--- src/rtl/collision_detect.sv ---
// collision_detect: per-pixel duck/obstacle overlap monitor for the
// ducking-duck game. Counts lit-on-lit pixels inside the visible area in
// each frame, and raises a debounced, level-held hit flag once enough
// consecutive frames qualify. The game FSM clears the flag with hit_ack.
//
// state    | meaning
// ---------+-------------------------------------------------------------
// ST_IDLE  | game not running; hit low, streak and accumulator held at 0
// ST_ARMED | game running; each frame end scores the frame into the streak
// ST_HIT   | hit high; frame scoring suspended until hit_ack
module collision_detect #(
  parameter int CIDXW      = 3,
  parameter int CORDW      = 10,
  parameter int HIT_PIX    = 4,
  parameter int HIT_FRAMES = 2
) (
  input  logic             CLK,
  input  logic             RESET_N,
  input  logic [3:0]       state,
  input  logic [CORDW-1:0] hc,
  input  logic [CORDW-1:0] vc,
  input  logic [CIDXW:0]   duck_pix,
  input  logic [CIDXW:0]   obstacle_pix,
  input  logic             hit_ack,
  output logic             hit,
  output logic [7:0]       overlap_count,
  output logic             frame_done
);

  // Visible window in aligned scan coordinates
  localparam logic [CORDW-1:0] H_LO = CORDW'(143);
  localparam logic [CORDW-1:0] H_HI = CORDW'(784);
  localparam logic [CORDW-1:0] V_LO = CORDW'(34);
  localparam logic [CORDW-1:0] V_HI = CORDW'(516);

  typedef enum logic [1:0] {
    ST_IDLE  = 2'd0,
    ST_ARMED = 2'd1,
    ST_HIT   = 2'd2
  } fsm_t;

  // Scan-coordinate delay line; the pixel streams arrive two cycles late
  logic [CORDW-1:0] hc_p_q, hc_p_d, vc_p_q, vc_p_d;
  logic [CORDW-1:0] hc_a_q, hc_a_d, vc_a_q, vc_a_d;
  // Fill tracker: the zeroed pipeline after reset must not look like (0,0)
  logic [1:0]       vld_q, vld_d;

  fsm_t             fsm_q, fsm_d;
  logic             hit_q, hit_d;
  logic [3:0]       streak_q, streak_d;
  logic [7:0]       acc_q, acc_d;
  logic [7:0]       cnt_q, cnt_d;
  logic             fd_q, fd_d;

  logic             running;
  logic             in_win;
  logic             both_lit;
  logic             overlap;
  logic             frame_end;
  logic             frame_ok;
  logic [7:0]       acc_inc;
  logic [3:0]       streak_inc;

  // Next values of the coordinate delay line
  always_comb begin
    hc_p_d = hc;
    vc_p_d = vc;
    hc_a_d = hc_p_q;
    vc_a_d = vc_p_q;
    vld_d  = {vld_q[0], 1'b1};
  end

  // Coordinate delay line registers
  always_ff @(posedge CLK or negedge RESET_N) begin
    if (!RESET_N) begin
      hc_p_q <= '0;
      vc_p_q <= '0;
      hc_a_q <= '0;
      vc_a_q <= '0;
      vld_q  <= '0;
    end else begin
      hc_p_q <= hc_p_d;
      vc_p_q <= vc_p_d;
      hc_a_q <= hc_a_d;
      vc_a_q <= vc_a_d;
      vld_q  <= vld_d;
    end
  end

  assign running    = (state >= 4'd5) && (state <= 4'd10);
  assign in_win     = (hc_a_q >= H_LO) && (hc_a_q <= H_HI) &&
                      (vc_a_q >= V_LO) && (vc_a_q <= V_HI);
  assign both_lit   = (|duck_pix) && (|obstacle_pix);
  assign overlap    = running && in_win && both_lit;
  assign frame_end  = vld_q[1] && (hc_a_q == '0) && (vc_a_q == '0);
  assign acc_inc    = (overlap && (acc_q != 8'hFF)) ? acc_q + 8'd1 : acc_q;
  assign frame_ok   = acc_q >= 8'(HIT_PIX);
  assign streak_inc = streak_q + 4'd1;

  // Next-state, streak, accumulator and reporting logic
  always_comb begin
    fsm_d    = fsm_q;
    hit_d    = hit_q;
    streak_d = streak_q;
    acc_d    = frame_end ? 8'd0 : acc_inc;
    cnt_d    = frame_end ? acc_q : cnt_q;
    fd_d     = frame_end;
    case (fsm_q)
      ST_IDLE: begin
        hit_d    = 1'b0;
        streak_d = 4'd0;
        if (running) begin
          // Partial frame from here on counts toward the first frame end
          fsm_d = ST_ARMED;
        end else begin
          acc_d = 8'd0;
        end
      end
      ST_ARMED: begin
        if (!running) begin
          fsm_d    = ST_IDLE;
          streak_d = 4'd0;
          acc_d    = 8'd0;
        end else if (frame_end) begin
          if (frame_ok) begin
            if (streak_inc == 4'(HIT_FRAMES)) begin
              fsm_d    = ST_HIT;
              hit_d    = 1'b1;
              streak_d = 4'd0;
            end else begin
              streak_d = streak_inc;
            end
          end else begin
            streak_d = 4'd0;
          end
        end
      end
      ST_HIT: begin
        hit_d = 1'b1;
        // Ack beats a coincident frame end; that frame is dropped
        if (hit_ack) begin
          hit_d    = 1'b0;
          streak_d = 4'd0;
          acc_d    = 8'd0;
          fsm_d    = running ? ST_ARMED : ST_IDLE;
        end
      end
      default: begin
        fsm_d    = ST_IDLE;
        hit_d    = 1'b0;
        streak_d = 4'd0;
        acc_d    = 8'd0;
      end
    endcase
  end

  // FSM and registered outputs
  always_ff @(posedge CLK or negedge RESET_N) begin
    if (!RESET_N) begin
      fsm_q    <= ST_IDLE;
      hit_q    <= 1'b0;
      streak_q <= 4'd0;
      acc_q    <= 8'd0;
      cnt_q    <= 8'd0;
      fd_q     <= 1'b0;
    end else begin
      fsm_q    <= fsm_d;
      hit_q    <= hit_d;
      streak_q <= streak_d;
      acc_q    <= acc_d;
      cnt_q    <= cnt_d;
      fd_q     <= fd_d;
    end
  end

  assign hit           = hit_q;
  assign overlap_count = cnt_q;
  assign frame_done    = fd_q;

endmodule
--- config.mk ---
export PLATFORM = asap7
export DESIGN_NAME = collision_detect
export DESIGN_NICKNAME = d
export VERILOG_FILES = /design/src/rtl/collision_detect.sv
export SDC_FILE = /design/constraint.sdc
export NUM_CORES = 1
export LEC_CHECK = 0
export ABC_AREA = 1
export ABC_CLOCK_PERIOD_IN_PS = 670
export BUFFER_PORTS_ARGS = -buffer_cell BUFx2_ASAP7_75t_R
export CORE_UTILIZATION = 25
export CORNER = WC
export DETAILED_ROUTE_END_ITERATION = 10
export SYNTH_ARGS = -nofsm -noshare
export SYNTH_HDL_FRONTEND = slang
export SYNTH_SLANG_ARGS = --single-unit
--- constraint.sdc ---
# times in ps, capacitances in fF
create_clock -name CLK -period 670 [get_ports CLK]
set_input_delay 67 -clock CLK [delete_from_list [all_inputs] [get_ports CLK]]
set_output_delay 67 -clock CLK [all_outputs]
set_load 0.5 [all_outputs]
# --- Yosys cells after proc, flatten, opt, wreduce, memory -nomap -nowiden ---
# Index checks and enable logic that the tools add are counted.
word_totals:
  register_bits: 66
  in_bits: 35
  output_inout_bits: 10
  word_cells: 77
op_classes:
  addsub: 2
  order_cmp: 7
  n_eq_ne: 13
  muxes: 25
  reduce_logical: 19
op_table:
  columns: ["cell", "count"]
  rows:
  - ["8-bit 2-to-1 mux", 4]
  - ["10-bit less-or-equal comparator (second input constant)", 2]
  - ["10-bit zero test", 2]
  - ["4-bit 2-to-1 mux", 5]
  - ["8-bit one-hot mux with 2 select lines", 1]
  - ["2-bit 2-to-1 mux", 6]
  - ["2-bit != test (second input constant)", 6]
  - ["10-bit by 6-bit >= comparator with 1-bit output (second input constant)", 1]
  - ["10-bit by 8-bit >= comparator with 1-bit output (second input constant)", 1]
  - ["1-bit logical AND", 10]
  - ["3-bit != test (second input constant)", 3]
  - ["8-bit by 1-bit adder with 8-bit output (second input constant)", 1]
  - ["8-bit by 3-bit >= comparator with 1-bit output (second input constant)", 1]
  - ["8-bit != test (second input constant)", 1]
  - ["4-bit one-hot mux with 2 select lines", 1]
  - ["4-bit OR reduction", 2]
  - ["1-bit 2-to-1 mux", 6]
  - ["2-bit one-hot mux with 3 select lines", 1]
  - ["5-bit AND reduction", 1]
  - ["4-bit by 1-bit adder with 4-bit output (second input constant)", 1]
  - ["4-bit by 2-bit == test with 1-bit output (second input constant)", 1]
  - ["4-bit by 3-bit >= comparator with 1-bit output (second input constant)", 1]
  - ["4-bit less-or-equal comparator (second input constant)", 1]
  - ["4-bit AND reduction", 1]
  - ["6 further kinds", 6]

# --- Logic depth before layout (Yosys ltp) ---
# Gate-level depths: netlist of the first run.
depth:
  depth_word: 11
  depth_mapped: 10
  ltp_nobuf: 10

# --- Least setup slack after synthesis of the first run ---
# No wires, ideal clock.
synth_timing:
  path_kind: "reg2reg"
  from: "register hc_a_q[7]"
  to: "register streak_q[0]"
  setup_ps: 38.4
  arrival_ps: 389.0
  required_ps: 631.6
  path_slack_ps: 242.7
  stages_incl_launch_ff: 9
  n_path_buf: 0
  period_less_slack_ps: 427.3
  cell_sequence: "DFFASRHQNx1 NAND2x1 NOR2x1 INVx1 OR3x1 NOR2x2 OAI21x1 OR2x2 AOI21x1"
synth_between:
  elab_chain_cells: 5
synth_lines:
  columns: ["element", "line", "text"]
  rows:
  - ["start, declared", "44", "logic [CORDW-1:0] hc_a_q, hc_a_d, vc_a_q, vc_a_d;"]
  - ["start signal, assigned", "78", "hc_a_q <= '0;"]
  - ["start signal, assigned", "84", "hc_a_q <= hc_a_d;"]
  - ["10-bit zero test", "95", "assign frame_end = vld_q[1] && (hc_a_q == '0) && (vc_a_q == '0);"]
  - ["1-bit logical AND (2 in series)", "95", null]
  - ["3-bit != test (no source line)", null, null]
  - ["2-bit AND reduction (no source line)", null, null]
  - ["end signal, assigned", "169", "streak_q <= streak_d;"]
  - ["end, declared", "50", "logic [3:0] streak_q, streak_d;"]
# No other way between the ends.
# A chain may end at the register's enable or synchronous reset.

# --- Worst setup path in the final report of the first run ---
# Same ends and word-level chain as after synthesis.

==> results.md, run 1 <==
- The tree is rooted in a BUFx4_ASAP7_75t_R.
- The final standard cell count with taps included and fillers excluded is 550.
- For this run, the post-layout net count is 484.
- The sequential share of power is 0.443.
- Along the worst path, the maximum fanout reaches 10.
- The kind of launch point of the worst setup path is a flip-flop.
- Counting along the longest clock path gives a buffer depth of 2.
- Ranked by instance count, the synthesized netlist is headed by INVx1_ASAP7_75t_R, DFFASRHQNx1_ASAP7_75t_R, NOR2x1_ASAP7_75t_R.
- The detailed-routing iteration count for the pre-antenna-repair pass is 2.
- The register bit total from synthesis is 66.
- 0 antenna diodes ended up in the layout.
- Of the total power, the clock network draws 0.358.
- The detailed-routing wirelength on M2 is 232 um.
- The initial utilization of the core area, before any placement, comes to 0.253.
- The final instance area is 56.3 um2.
- Fill cells in the final layout number 824.
- Summed over all cells, the static leakage comes to 487 nW.
- Once layout is complete, the utilization of the core stands at 0.333.
- The worst-case headroom to the max-slew limit is 0.316.
- The final-report setup violation count is 0.
- The floorplan step defined a die boundary enclosing 228 um2.
- The via count of the first global-routing pass is 2703.
- The setup TNS after final layout is 0 ps.
- Across the whole layout, storage elements account for 25.0 um2.
- The worst min-delay path category is in2async.
- The final clock period utilization by the worst path is 0.689.
- The most common cell in the synthesized netlist is INVx1_ASAP7_75t_R.
- The smallest setup slack after layout is 208 ps.
- Data on the critical path is required at its endpoint by 731 ps.
- The share of synthesized area occupied by flip-flops and latches is 0.584.
- For this design, the CTS-stage hold fixing added 40 buffers.
- The placement-stage cell area is 51.8 um2.
- For this run, the number of Yosys warnings is 1.
- The switching portion of total power is 0.352.
- The internal power is 108 uW.
- The overall die height is 15.1 um.
- After synthesis, the largest family of logic cells by area is simple AND/OR/NAND/NOR gates.
- Including well taps, the total number of placed cells is 494.
- The final number of hold-violating endpoints came to 0.
- The xor-xnor portion of the synthesized cell area is 0.00374.
- The type of the worst setup path is reg2reg.
- The share of the synthesized area in compound gates (AO/OA/AOI/OAI) is 0.117.
- The minimum clock period is 462 ps.
- 45 I/O pins were placed.
- The switching power is 59.0 uW.
- The run finished with clean final reports.
- The floorplan row count is 48.
- Timing analysis after detailed placement gives a worst setup slack of 211 ps.
- After detailed routing, the number of vias per cell comes to 4.89.
- The clock skew is 6.60 ps.
- The endpoint type of the worst setup path is a flip-flop.
- For this run, the top clock speed supported by timing is 2.17 GHz.
- The largest total area in the synthesized netlist belongs to DFFASRHQNx1_ASAP7_75t_R.
- The final count of pins violating max slew is 0.
- Across every metal layer, demand over resource in global routing totals 0.0388.
- The wire length per cell is 1.14 um.
- The worst hold slack is 6.92 ps.
- The power density of the placed cells is 2970 nW/um2.
- Clock latency on the worst-skew pair, taken at its later pin, is 93 ps.
- The slew at the pin closest to its max-slew limit is 219 ps.
- Once the clock tree was built, the resizer swapped 0 gates to a different size.
- CTS built an H-tree with a depth of 3.
- The remaining number of nets flagged by the antenna check after routing is 0.
- The layout cell share with drive strength beyond 1 is 0.251.
- Clock-pin slew was measured on the worst setup and hold paths at 36 ps.
- By area the synthesized netlist is led by DFFASRHQNx1_ASAP7_75t_R, NOR2x1_ASAP7_75t_R, INVx1_ASAP7_75t_R.
- The share of synthesized area in the top cell type comes to 0.584.
- The count of routing violations after the opening detailed-route iteration is 41.
- The netlist area before placement is 42.9 um2.
- During placement, the flow inserted port buffers numbering 44.
- The routed layout has 2687 vias.
- The TritonCTS buffer count is 9.
- The post-CTS setup repair buffer count is 0.
- The area of combinational cells with multiple inputs is 14.7 um2.
- The detailed placer's ending HPWL is 489 um.
- Across the VDD grid, the largest voltage drop is 1010 uV.
- The placeable core region is 169 um2.
- The cell count after synthesis is 287.
- Setup repair after global routing left no endpoint under its margin.
- The most used flip-flop cell after synthesis is DFFASRHQNx1_ASAP7_75t_R.
- Max-cap violations in this run came to 0.
- The design draws 168 uW.
- Summed over all nets, wire length on M4 after detailed routing comes to 50 um.
- In the synthesized netlist the async set-or-reset flop fraction comes to 1.00.
- The wire length after detailed routing is 628 um.
- The CTS tree is done.
- The synthesized-area fraction occupied by and/or/nand/nor cells is 0.222.
- After detailed routing, the number of remaining DRC violations is 0.
- Averaged over all synthesized cells, the footprint is 0.149 um2.
- The arrival time at the worst endpoint is 523 ps.
- The first-pass GRT wire length is 1130 um.
- The final weighted congestion of routability-driven global placement is 0.533.
- The number of sinks driven by the clock tree is 66.
- The total grt overflow is 0.
- Of the total synthesized cell area, the portion taken by full adders, half adders and majority gates is 0.
- Entering global routing, the biggest net connects 49 pins.
- After synthesis, the netlist uses 21 different library cells.
- In the detailed route, the total length drawn on M3 is 309 um.
- The die outline width is 15.1 um.
- The area growth from synthesis to final layout is 31.4%.
- The relative contribution of combinational cells to total power is 0.200.
-- power by group through the flow --
stage / Clock [mW] / Sequential [mW] / Combinational [mW]
6_report: 0.0599 / 0.0742 / 0.0334
2_1_floorplan: 0 / 0.0756 / 0.0238
4_1_cts: 0.0621 / 0.0742 / 0.0336
3_3_place_gp: 0 / 0.0759 / 0.0303
5_1_grt: 0.0650 / 0.0745 / 0.0359
3_5_place_dp: 0 / 0.0760 / 0.0307
-- layout by cell type, fill, tap and decap left out, types with 2 or more instances in the layout --
| cell | synthesis | layout |
|---|---|---|
| INVx3_ASAP7_75t_R | 0 | 2 |
| AND4x1_ASAP7_75t_R | 2 | 2 |
| NAND2x1_ASAP7_75t_R | 25 | 25 |
| DFFASRHQNx1_ASAP7_75t_R | 66 | 66 |
| OAI21x1_ASAP7_75t_R | 15 | 15 |
| BUFx2_ASAP7_75t_R | 0 | 84 |
| AOI21x1_ASAP7_75t_R | 13 | 13 |
| TIEHIx1_ASAP7_75t_R | 1 | 67 |
| INVx6_ASAP7_75t_R | 0 | 2 |
| AO21x1_ASAP7_75t_R | 13 | 13 |
| AND2x2_ASAP7_75t_R | 5 | 5 |
| NAND3x1_ASAP7_75t_R | 6 | 6 |
| NOR2x1_ASAP7_75t_R | 47 | 47 |
| OR2x2_ASAP7_75t_R | 2 | 2 |
| INVx1_ASAP7_75t_R | 70 | 70 |
| OA21x2_ASAP7_75t_R | 3 | 3 |
| OR3x1_ASAP7_75t_R | 8 | 8 |
| AND3x1_ASAP7_75t_R | 5 | 5 |
| BUFx4_ASAP7_75t_R | 0 | 9 |
| INVx4_ASAP7_75t_R | 0 | 2 |
-- worst max-delay path: stages (launching register included) --
cell and delay, ps:
DFFASRHQNx1_ASAP7_75t_R 107, NAND2x1_ASAP7_75t_R 36, NOR2x1_ASAP7_75t_R 21, INVx1_ASAP7_75t_R 18, OR3x1_ASAP7_75t_R 54, NOR2x2_ASAP7_75t_R 52, OAI21x1_ASAP7_75t_R 60, OR2x2_ASAP7_75t_R 61
AOI21x1_ASAP7_75t_R 19
-- registers in the layout, indices dropped and copies added (netlist names), 2 cells and up --
register / count
acc_q: 8
overlap_count: 8
vc_a_q: 10
fsm_q: 2
hc_a_d: 10
streak_q: 4
vld_q: 2
vc_a_d: 10
hc_a_q: 10
-- final cells by class --
| type | count | share of cell area |
|---|---|---|
| clock buffers | 9 | 0.0163 |
| clock inverters | 7 | 0.0116 |
| inverters | 71 | 0.0554 |
| multi-input cells | 149 | 0.261 |
| flip-flops and latches | 66 | 0.444 |
| well taps | 96 | 0.0497 |
| tie cells | 67 | 0.0520 |
| repair buffers | 85 | 0.110 |
-- logic make-up (layout without fill, tap and decap cells) --
group | count (synthesis) | after routing
AO/OA/AOI/OAI | 46 | 46
other | 1 | 67
AND/OR/NAND/NOR | 102 | 102
flip-flops | 66 | 66
XOR/XNOR | 1 | 1
buffers and inverters | 71 | 172
-- metal layers --
metal / vias to the layer above / part of all wire / track usage
M4: 31 / 0.080 / 0.0191
M7: - / 0 / 0
M6: 0 / 0 / 0
M3: 102 / 0.49 / 0.0766
M1: 1121 / - / -
M5: 0 / 0.056 / 0.0183
M2: 1433 / 0.37 / 0.0765
-- worst paths after layout --
kind,from,end,slack [ps],cells after the start
min,RESET_N,frame_done$_DFF_PN0_,7,1
max reg2reg,hc_a_q[7]$_DFF_PN0_,streak_q[0]$_DFFE_PN0P_,208,8
max in group asynchronous,RESET_N,hc_a_q[6]$_DFF_PN0_,489,2
max,hc_a_q[7]$_DFF_PN0_,streak_q[0]$_DFFE_PN0P_,208,8
min reg2reg,vc_a_d[9]$_DFF_PN0_,vc_a_q[9]$_DFF_PN0_,60,1
min in group CLK,vc[6],vc_a_d[6]$_DFF_PN0_,23,3
(Power assumes the default switching activity.)
==> run 2: changes to the inputs <==
- ABC_CLOCK_PERIOD_IN_PS: 670 -> 470
- clock period: 670 -> 470 ps (I/O delays scaled with it)
==> results.md, run 2 (synthesis results as in run 1) <==
- The internal power is 162 uW (+50%).
- The peak ir drop on the vdd network is 1060 uV (+4.7%).
- The final core area utilization was 0.342 (+0.00930).
- The setup TNS after final layout was 0 ps (unchanged).
- The final weighted congestion of routability-driven global placement is 0.530 (-0.60%).
- STA classifies the critical path endpoint as a flip-flop.
- The area growth from synthesis to final layout is 35.1%.
- The number of buffers and inverters on the critical path is 0 (-1).
- The startpoint of the most critical register-to-register path is hc_a_q[7]$_DFF_PN0_.
- The number of buffers between clock root and the deepest sink is 2 (unchanged).
- The flow ran to the end, and the final reports show no timing, DRC or antenna violations.
- The overall die height was 15.1 um (unchanged).
- The smallest setup slack after layout is 38.9 ps (-169 ps).
- The total power draw was 245 uW (+46%).
- CTS placed an instance of BUFx4_ASAP7_75t_R at the clock tree root.
- The mean number of vias per cell is 4.79 (-2.0%).
- The hold buffer count at cts is 44 (+10%).
- The area of combinational cells with multiple inputs came to 14.7 um2 (unchanged).
- The number of H-tree levels was 3 (unchanged).
- The maximum clock rate is 2.32 GHz (+7.1%).
- In the layout the commonest cells are BUFx2_ASAP7_75t_R, INVx1_ASAP7_75t_R, TIEHIx1_ASAP7_75t_R, DFFASRHQNx1_ASAP7_75t_R, NOR2x1_ASAP7_75t_R.
- The clock share of power came to 0.363 (+0.005).
- The final count of pins violating max slew is 0 (unchanged).
- The remaining number of nets flagged by the antenna check after routing is 0 (unchanged).
- The TritonCTS buffer count is 9 (unchanged).
- The pin count of the biggest net entering global routing is 35 (-29%).
- The count of routing violations after the opening detailed-route iteration is 36 (-12%).
- The detailed placer's ending HPWL is 501 um (+2.4%).
- The via count of the first global-routing pass came to 2723 (+0.74%).
- The number of design rule violations left after detail routing is 0 (unchanged).
- The beginning of the worst hold path is hc[6].
- The data required time of the critical path is 534 ps (-197 ps).
- The cell class contributing the biggest share of worst-path delay is simple AND/OR/NAND/NOR gates.
- Walking the worst path, the cells encountered are NAND2x1 -> NOR3x1 -> AOI21x1 -> NOR2x1 -> NAND3x1 -> NOR2x1 -> XOR2x2 -> NOR2x1.
- The net total in the final layout is 504 (+4.1%).
- The switching portion of total power came to 0.335 (-0.0166).
- The number of sinks driven by the clock tree came to 66 (unchanged).
- The detailed-routing iteration count for the pre-antenna-repair pass is 3 (+1).
- The number of inserted filler cells in the final layout is 796 (-3.4%).
- The footprint of the flip-flops and latches is 25.0 um2 (unchanged).
- The arrival time at the worst endpoint is 495 ps (-27 ps).
- The layout cell share with drive strength beyond 1 is 0.283 (+0.0316).
- The worst setup path is of the reg2reg kind.
- The slew at the pin closest to its max-slew limit is 214 ps (-5.21 ps).
- The wire length per cell is 1.18 um (+3.1%).
- The sequential share of power is 0.432 (-0.011).
- The post-CTS setup repair buffer count is 0 (unchanged).
- The wire length after detailed routing is 671 um (+6.8%).
- The largest fanout of any net on the critical path is 4 (-6).
- The total of buffers placed on input and output ports is 44 (unchanged).
- The clock input transition at the sequential cells of the worst setup and hold paths is 34 ps (about the same).
- The kind of launch point of the worst setup path is a flip-flop.
- The total grt overflow is 0 (unchanged).
- The static leakage came to 511 nW (+5.0%).
- The effective utilization at floorplan is 0.253 (unchanged).
- The clock skew came to 5.73 ps (-0.871 ps).
- The final clock period utilization by the worst path is 0.917 (+0.228).
- The most common cell after layout, fill and taps aside is BUFx2_ASAP7_75t_R.
- The CTS tree is done.
- The worst min-delay path category is in2reg.
- Setup repair after global routing left no endpoint under its margin.
- The final number of hold-violating endpoints is 0 (unchanged).
- The number of inserted diodes is 0 (unchanged).
- The placeable core region is 169 um2 (unchanged).
- The switching power is 82.1 uW (+39%).
- The floorplan row count was 48 (unchanged).
- The worst-case headroom to the max-slew limit came to 0.332 (+0.0163).
- The die outline width came to 15.1 um (unchanged).
- The clock latency on the worst-skew pair is 92 ps (about the same).
- The most numerous cell type found on the critical path is NOR2x1_ASAP7_75t_R.
- The via total after detailed routing is 2729 (+1.6%).
- The worst-path cell with the longest stage delay is DFFASRHQNx1_ASAP7_75t_R.
- The first-pass GRT wire length was 1160 um (+2.0%).
- The number of cells upsized or downsized after cts is 0 (unchanged).
- The relative contribution of combinational cells to total power is 0.205 (+0.005).
- The global-route total usage across every layer is 0.0396 (+0.000802).
- The power density of the placed cells is 4220 nW/um2 (+42%).
- The overall die area came to 228 um2 (unchanged).
- The setup slack after placement is 39.6 ps (-172 ps).
- The number of max-capacitance violations reported is 0 (unchanged).
- The total I/O pin count is 45 (unchanged).
- The most critical setup path has its startpoint at hc_a_q[7]$_DFF_PN0_.
- The minimum clock period came to 431 ps (-30.5 ps).
- The largest stage delay on the critical path is 112 ps (+5 ps).
- The final-report setup violation count is 0 (unchanged).
==> run 2: cell types whose count changed in the layout (fill, tap and decap cells not counted) <==
cell and change:
INVx4_ASAP7_75t_R -1, BUFx2_ASAP7_75t_R +20, BUFx10_ASAP7_75t_R +1, INVx6_ASAP7_75t_R -1, BUFx5_ASAP7_75t_R +1
==> run 2: worst register-to-register path, stage by stage, from the launching register on <==
cell and delay (ps):
DFFASRHQNx1_ASAP7_75t_R 112, NAND2x1_ASAP7_75t_R 51, NOR3x1_ASAP7_75t_R 30, AOI21x1_ASAP7_75t_R 27, NOR2x1_ASAP7_75t_R 25, NAND3x1_ASAP7_75t_R 37
NOR2x1_ASAP7_75t_R 50, XOR2x2_ASAP7_75t_R 56, NOR2x1_ASAP7_75t_R 15
==> run 2: through the flow <==
step                hold slack, ps  area [um2]  std cells
CTS                          0.467        56.9        556
detailed placement            53.9        52.0        496
global route                 0.296        57.9        570
finish                        4.97        57.9        570
global placement              53.7        52.0        496
floorplan                     18.8        45.8        353
==> run 2: metal layers <==
layer | wire length, um | GRT usage | part of all wire | vias up
M5 | 30 | 0.0170 | 0.045 | 0
M6 | 0 | 0 | 0 | 0
M4 | 47 | 0.0200 | 0.070 | 32
M3 | 329 | 0.0749 | 0.49 | 90
M1 | - | - | - | 1161
M7 | 0 | 0 | 0 | -
M2 | 264 | 0.0831 | 0.39 | 1446
==> run 2: cell type report <==
cell class / instances / area share
clock buffers: 11 / 0.0206
well taps: 96 / 0.0483
inverters: 71 / 0.0539
multi-input cells: 149 / 0.254
clock inverters: 5 / 0.00780
tie cells: 67 / 0.0506
flip-flops and latches: 66 / 0.432
repair buffers: 105 / 0.133
==> run 2: worst paths after layout <==
path	endpoint	cells past startpoint	slack, ps
max in group asynchronous	overlap_count[4]$_DFFE_PN0P_	3	377
worst min register to register	vc_a_q[4]$_DFF_PN0_	1	61
min in group asynchronous	vc_a_q[5]$_DFF_PN0_	3	10
worst max-delay path	acc_q[4]$_DFF_PN0_	8	39
worst min-delay path	hc_a_d[6]$_DFF_PN0_	3	5
worst max register to register	acc_q[4]$_DFF_PN0_	8	39
==> run 2: power by group through the flow <==
stage	Sequential, mW	Combinational [mW]	Clock, mW
2_1_floorplan	0.108	0.0338	0
3_3_place_gp	0.108	0.0432	0
3_5_place_dp	0.108	0.0439	0
4_1_cts	0.106	0.0488	0.0910
5_1_grt	0.106	0.0535	0.0957
6_report	0.106	0.0500	0.0889
==> run 3: changes to the inputs <==
- CORE_MARGIN: unset -> 1.2
==> results.md, run 3 (synthesis results as in run 1) <==
- The final count of pins violating max slew is 0 (unchanged).
- The arrival time at the worst endpoint is 497 ps (about the same).
- The detailed-routing iteration count for the pre-antenna-repair pass is 4 (+1).
- The detailed placer's ending HPWL came to 507 um (+1.3%).
- The via total after detailed routing is 2709 (-0.73%).
- The overall die area was 240 um2 (+5.4%).
- The pin count of the biggest net entering global routing is 43 (+23%).
- The data required time of the critical path is 533 ps (-2 ps).
- The maximum clock rate came to 2.30 GHz (-0.69%).
- The detailed-routing wirelength on M2 is 257 um (-2.7%).
- The run finished with clean final reports.
- The clock latency on the worst-skew pair came to 91 ps (about the same).
- The area growth from synthesis to final layout is 35.0%.
- The final core area utilization is 0.350 (+0.00837).
- The count of routing violations after the opening detailed-route iteration was 53 (+47%).
- The cell sitting at the root of the clock tree is a BUFx4_ASAP7_75t_R.
- The largest fanout of any net on the critical path is 4 (unchanged).
- The final clock period utilization by the worst path is 0.923 (+0.00636).
- The post-CTS setup repair buffer count is 0 (unchanged).
- The number of sinks driven by the clock tree is 66 (unchanged).
- The wire length after detailed routing is 664 um (-1.0%).
- Setup repair after global routing left no endpoint under its margin.
- The layout cell share with drive strength beyond 1 is 0.286 (+0.00301).
- The total of buffers placed on input and output ports is 44 (unchanged).
- The worst hold slack came to 5.94 ps (+0.966 ps).
- The smallest setup slack after layout is 36.0 ps (-2.99 ps).
- The power density of the placed cells is 4110 nW/um2 (-2.7%).
- The effective utilization at floorplan is 0.260 (+0.00646).
- The final number of hold-violating endpoints came to 0 (unchanged).
- The placeable core region is 165 um2 (-2.5%).
- STA classifies the critical path endpoint as a flip-flop.
- The final-report setup violation count is 0 (unchanged).
- The number of buffers between clock root and the deepest sink is 2 (unchanged).
- The via count of the first global-routing pass was 2638 (-3.1%).
- The remaining number of nets flagged by the antenna check after routing is 0 (unchanged).
- The static leakage is 509 nW (-0.32%).
- The footprint of the flip-flops and latches was 25.0 um2 (unchanged).
- The mean number of vias per cell is 4.75 (-0.73%).
- The number of design rule violations left after detail routing was 0 (unchanged).
- The TritonCTS buffer count was 9 (unchanged).
- The count of placed standard cells including taps is 494 (-0.40%).
- The length of routed M3 wiring is 332 um (+0.91%).
- The total I/O pin count was 45 (unchanged).
- The final instance area is 57.9 um2 (-0.10%).
- The worst-case headroom to the max-slew limit came to 0.403 (+0.0706).
- The area of combinational cells with multiple inputs is 14.7 um2 (unchanged).
- The number of cells on the worst reg-to-reg path was 8 (unchanged).
- The worst min-delay path category is in2reg.
- The setup slack after placement came to 33.6 ps (-6.05 ps).
- The global-route total usage across every layer is 0.0362 (-0.00333).
- The slew at the pin closest to its max-slew limit is 191 ps (-22.6 ps).
- The hold-critical path depth is 3 (unchanged).
- The number of H-tree levels came to 3 (unchanged).
- The peak ir drop on the vdd network is 1270 uV (+19%).
- The number of inserted diodes is 0 (unchanged).
- The net total in the final layout is 506 (+0.40%).
- The final weighted congestion of routability-driven global placement came to 0.533 (+0.53%).
- The floorplan row count is 47 (-2.1%).
- The first-pass GRT wire length is 1130 um (-2.6%).
- The wire length per cell is 1.16 um (-1.0%).
- The minimum clock period is 434 ps (+2.99 ps).
- The total power draw is 238 uW (-2.8%).
- The most common cell after layout, fill and taps aside is BUFx2_ASAP7_75t_R.
- The setup TNS after final layout is 0 ps (unchanged).
- The type of the worst setup path is reg2reg.
- The placement-stage cell area is 52.0 um2 (-0.11%).
- The overall die height is 15.5 um (+2.7%).
- The clock input transition at the sequential cells of the worst setup and hold paths was 34 ps (about the same).
- The number of inserted filler cells in the final layout is 787 (-1.1%).
- The clock skew is 6.52 ps (+0.791 ps).
- The total grt overflow is 0 (unchanged).
- The final standard cell count with taps included and fillers excluded is 570 (unchanged).
- The die outline width was 15.5 um (+2.7%).
- The number of max-capacitance violations reported was 0 (unchanged).
- The worst setup path is launched from a flip-flop.
- The total M4 wirelength after detailed routing was 44 um (-6.4%).
- TritonCTS built the clock tree.
- In the layout the commonest cells are BUFx2_ASAP7_75t_R, INVx1_ASAP7_75t_R, TIEHIx1_ASAP7_75t_R, DFFASRHQNx1_ASAP7_75t_R, NOR2x1_ASAP7_75t_R.
## run 3: final timing paths
kind	from	endpoint	slack, ps
max in group asynchronous	RESET_N	vc_a_q[0]$_DFF_PN0_	316
worst min register to register	vc_a_d[1]$_DFF_PN0_	vc_a_q[1]$_DFF_PN0_	62
min in group asynchronous	RESET_N	frame_done$_DFF_PN0_	7
worst min-delay path	hc[0]	hc_a_d[0]$_DFF_PN0_	6
worst max register to register	hc_a_q[7]$_DFF_PN0_	acc_q[4]$_DFF_PN0_	36
worst max-delay path	hc_a_q[7]$_DFF_PN0_	acc_q[4]$_DFF_PN0_	36
## run 3: critical path, stage by stage (launching register included)
cell and delay, ps:
DFFASRHQNx1_ASAP7_75t_R 114, NAND2x1_ASAP7_75t_R 51, NOR3x1_ASAP7_75t_R 30, AOI21x1_ASAP7_75t_R 27, NOR2x1_ASAP7_75t_R 25, NAND3x1_ASAP7_75t_R 38
NOR2x1_ASAP7_75t_R 49, XOR2x2_ASAP7_75t_R 56, NOR2x1_ASAP7_75t_R 16
## run 3: per-layer routing
layer  share of wire  GRT usage  vias to the layer above
M1                 -          -                     1165
M2              0.39     0.0698                     1438
M3              0.50     0.0730                       75
M4             0.066     0.0196                       31
M5             0.045     0.0151                        0
M6                 0          0                        0
M7                 0          0                        -
## run 3: layout make-up
cell class | instances | area share
clock buffer | 10 | 0.0171
clock inverter | 6 | 0.00882
inverter | 71 | 0.0539
multi-input combinational | 149 | 0.254
sequential | 66 | 0.432
tap | 94 | 0.0474
tie | 67 | 0.0507
timing repair buffer | 107 | 0.136
## run 3: what timing repair did
| action | CTS | global route |
|---|---|---|
| gates resized for setup | 0 | 0 |
| endpoints found under the setup margin | 0 | 0 |
| endpoints found under the hold margin | 61 | 18 |
| hold buffers | 42 | 18 |
## run 3: power breakdown
part,switching (mW),internal [mW],total [mW]
registers,0.00442,0.101,0.105
clock network,0.0484,0.0336,0.0821
logic,0.0285,0.0212,0.0501
total,0.0814,0.156,0.238
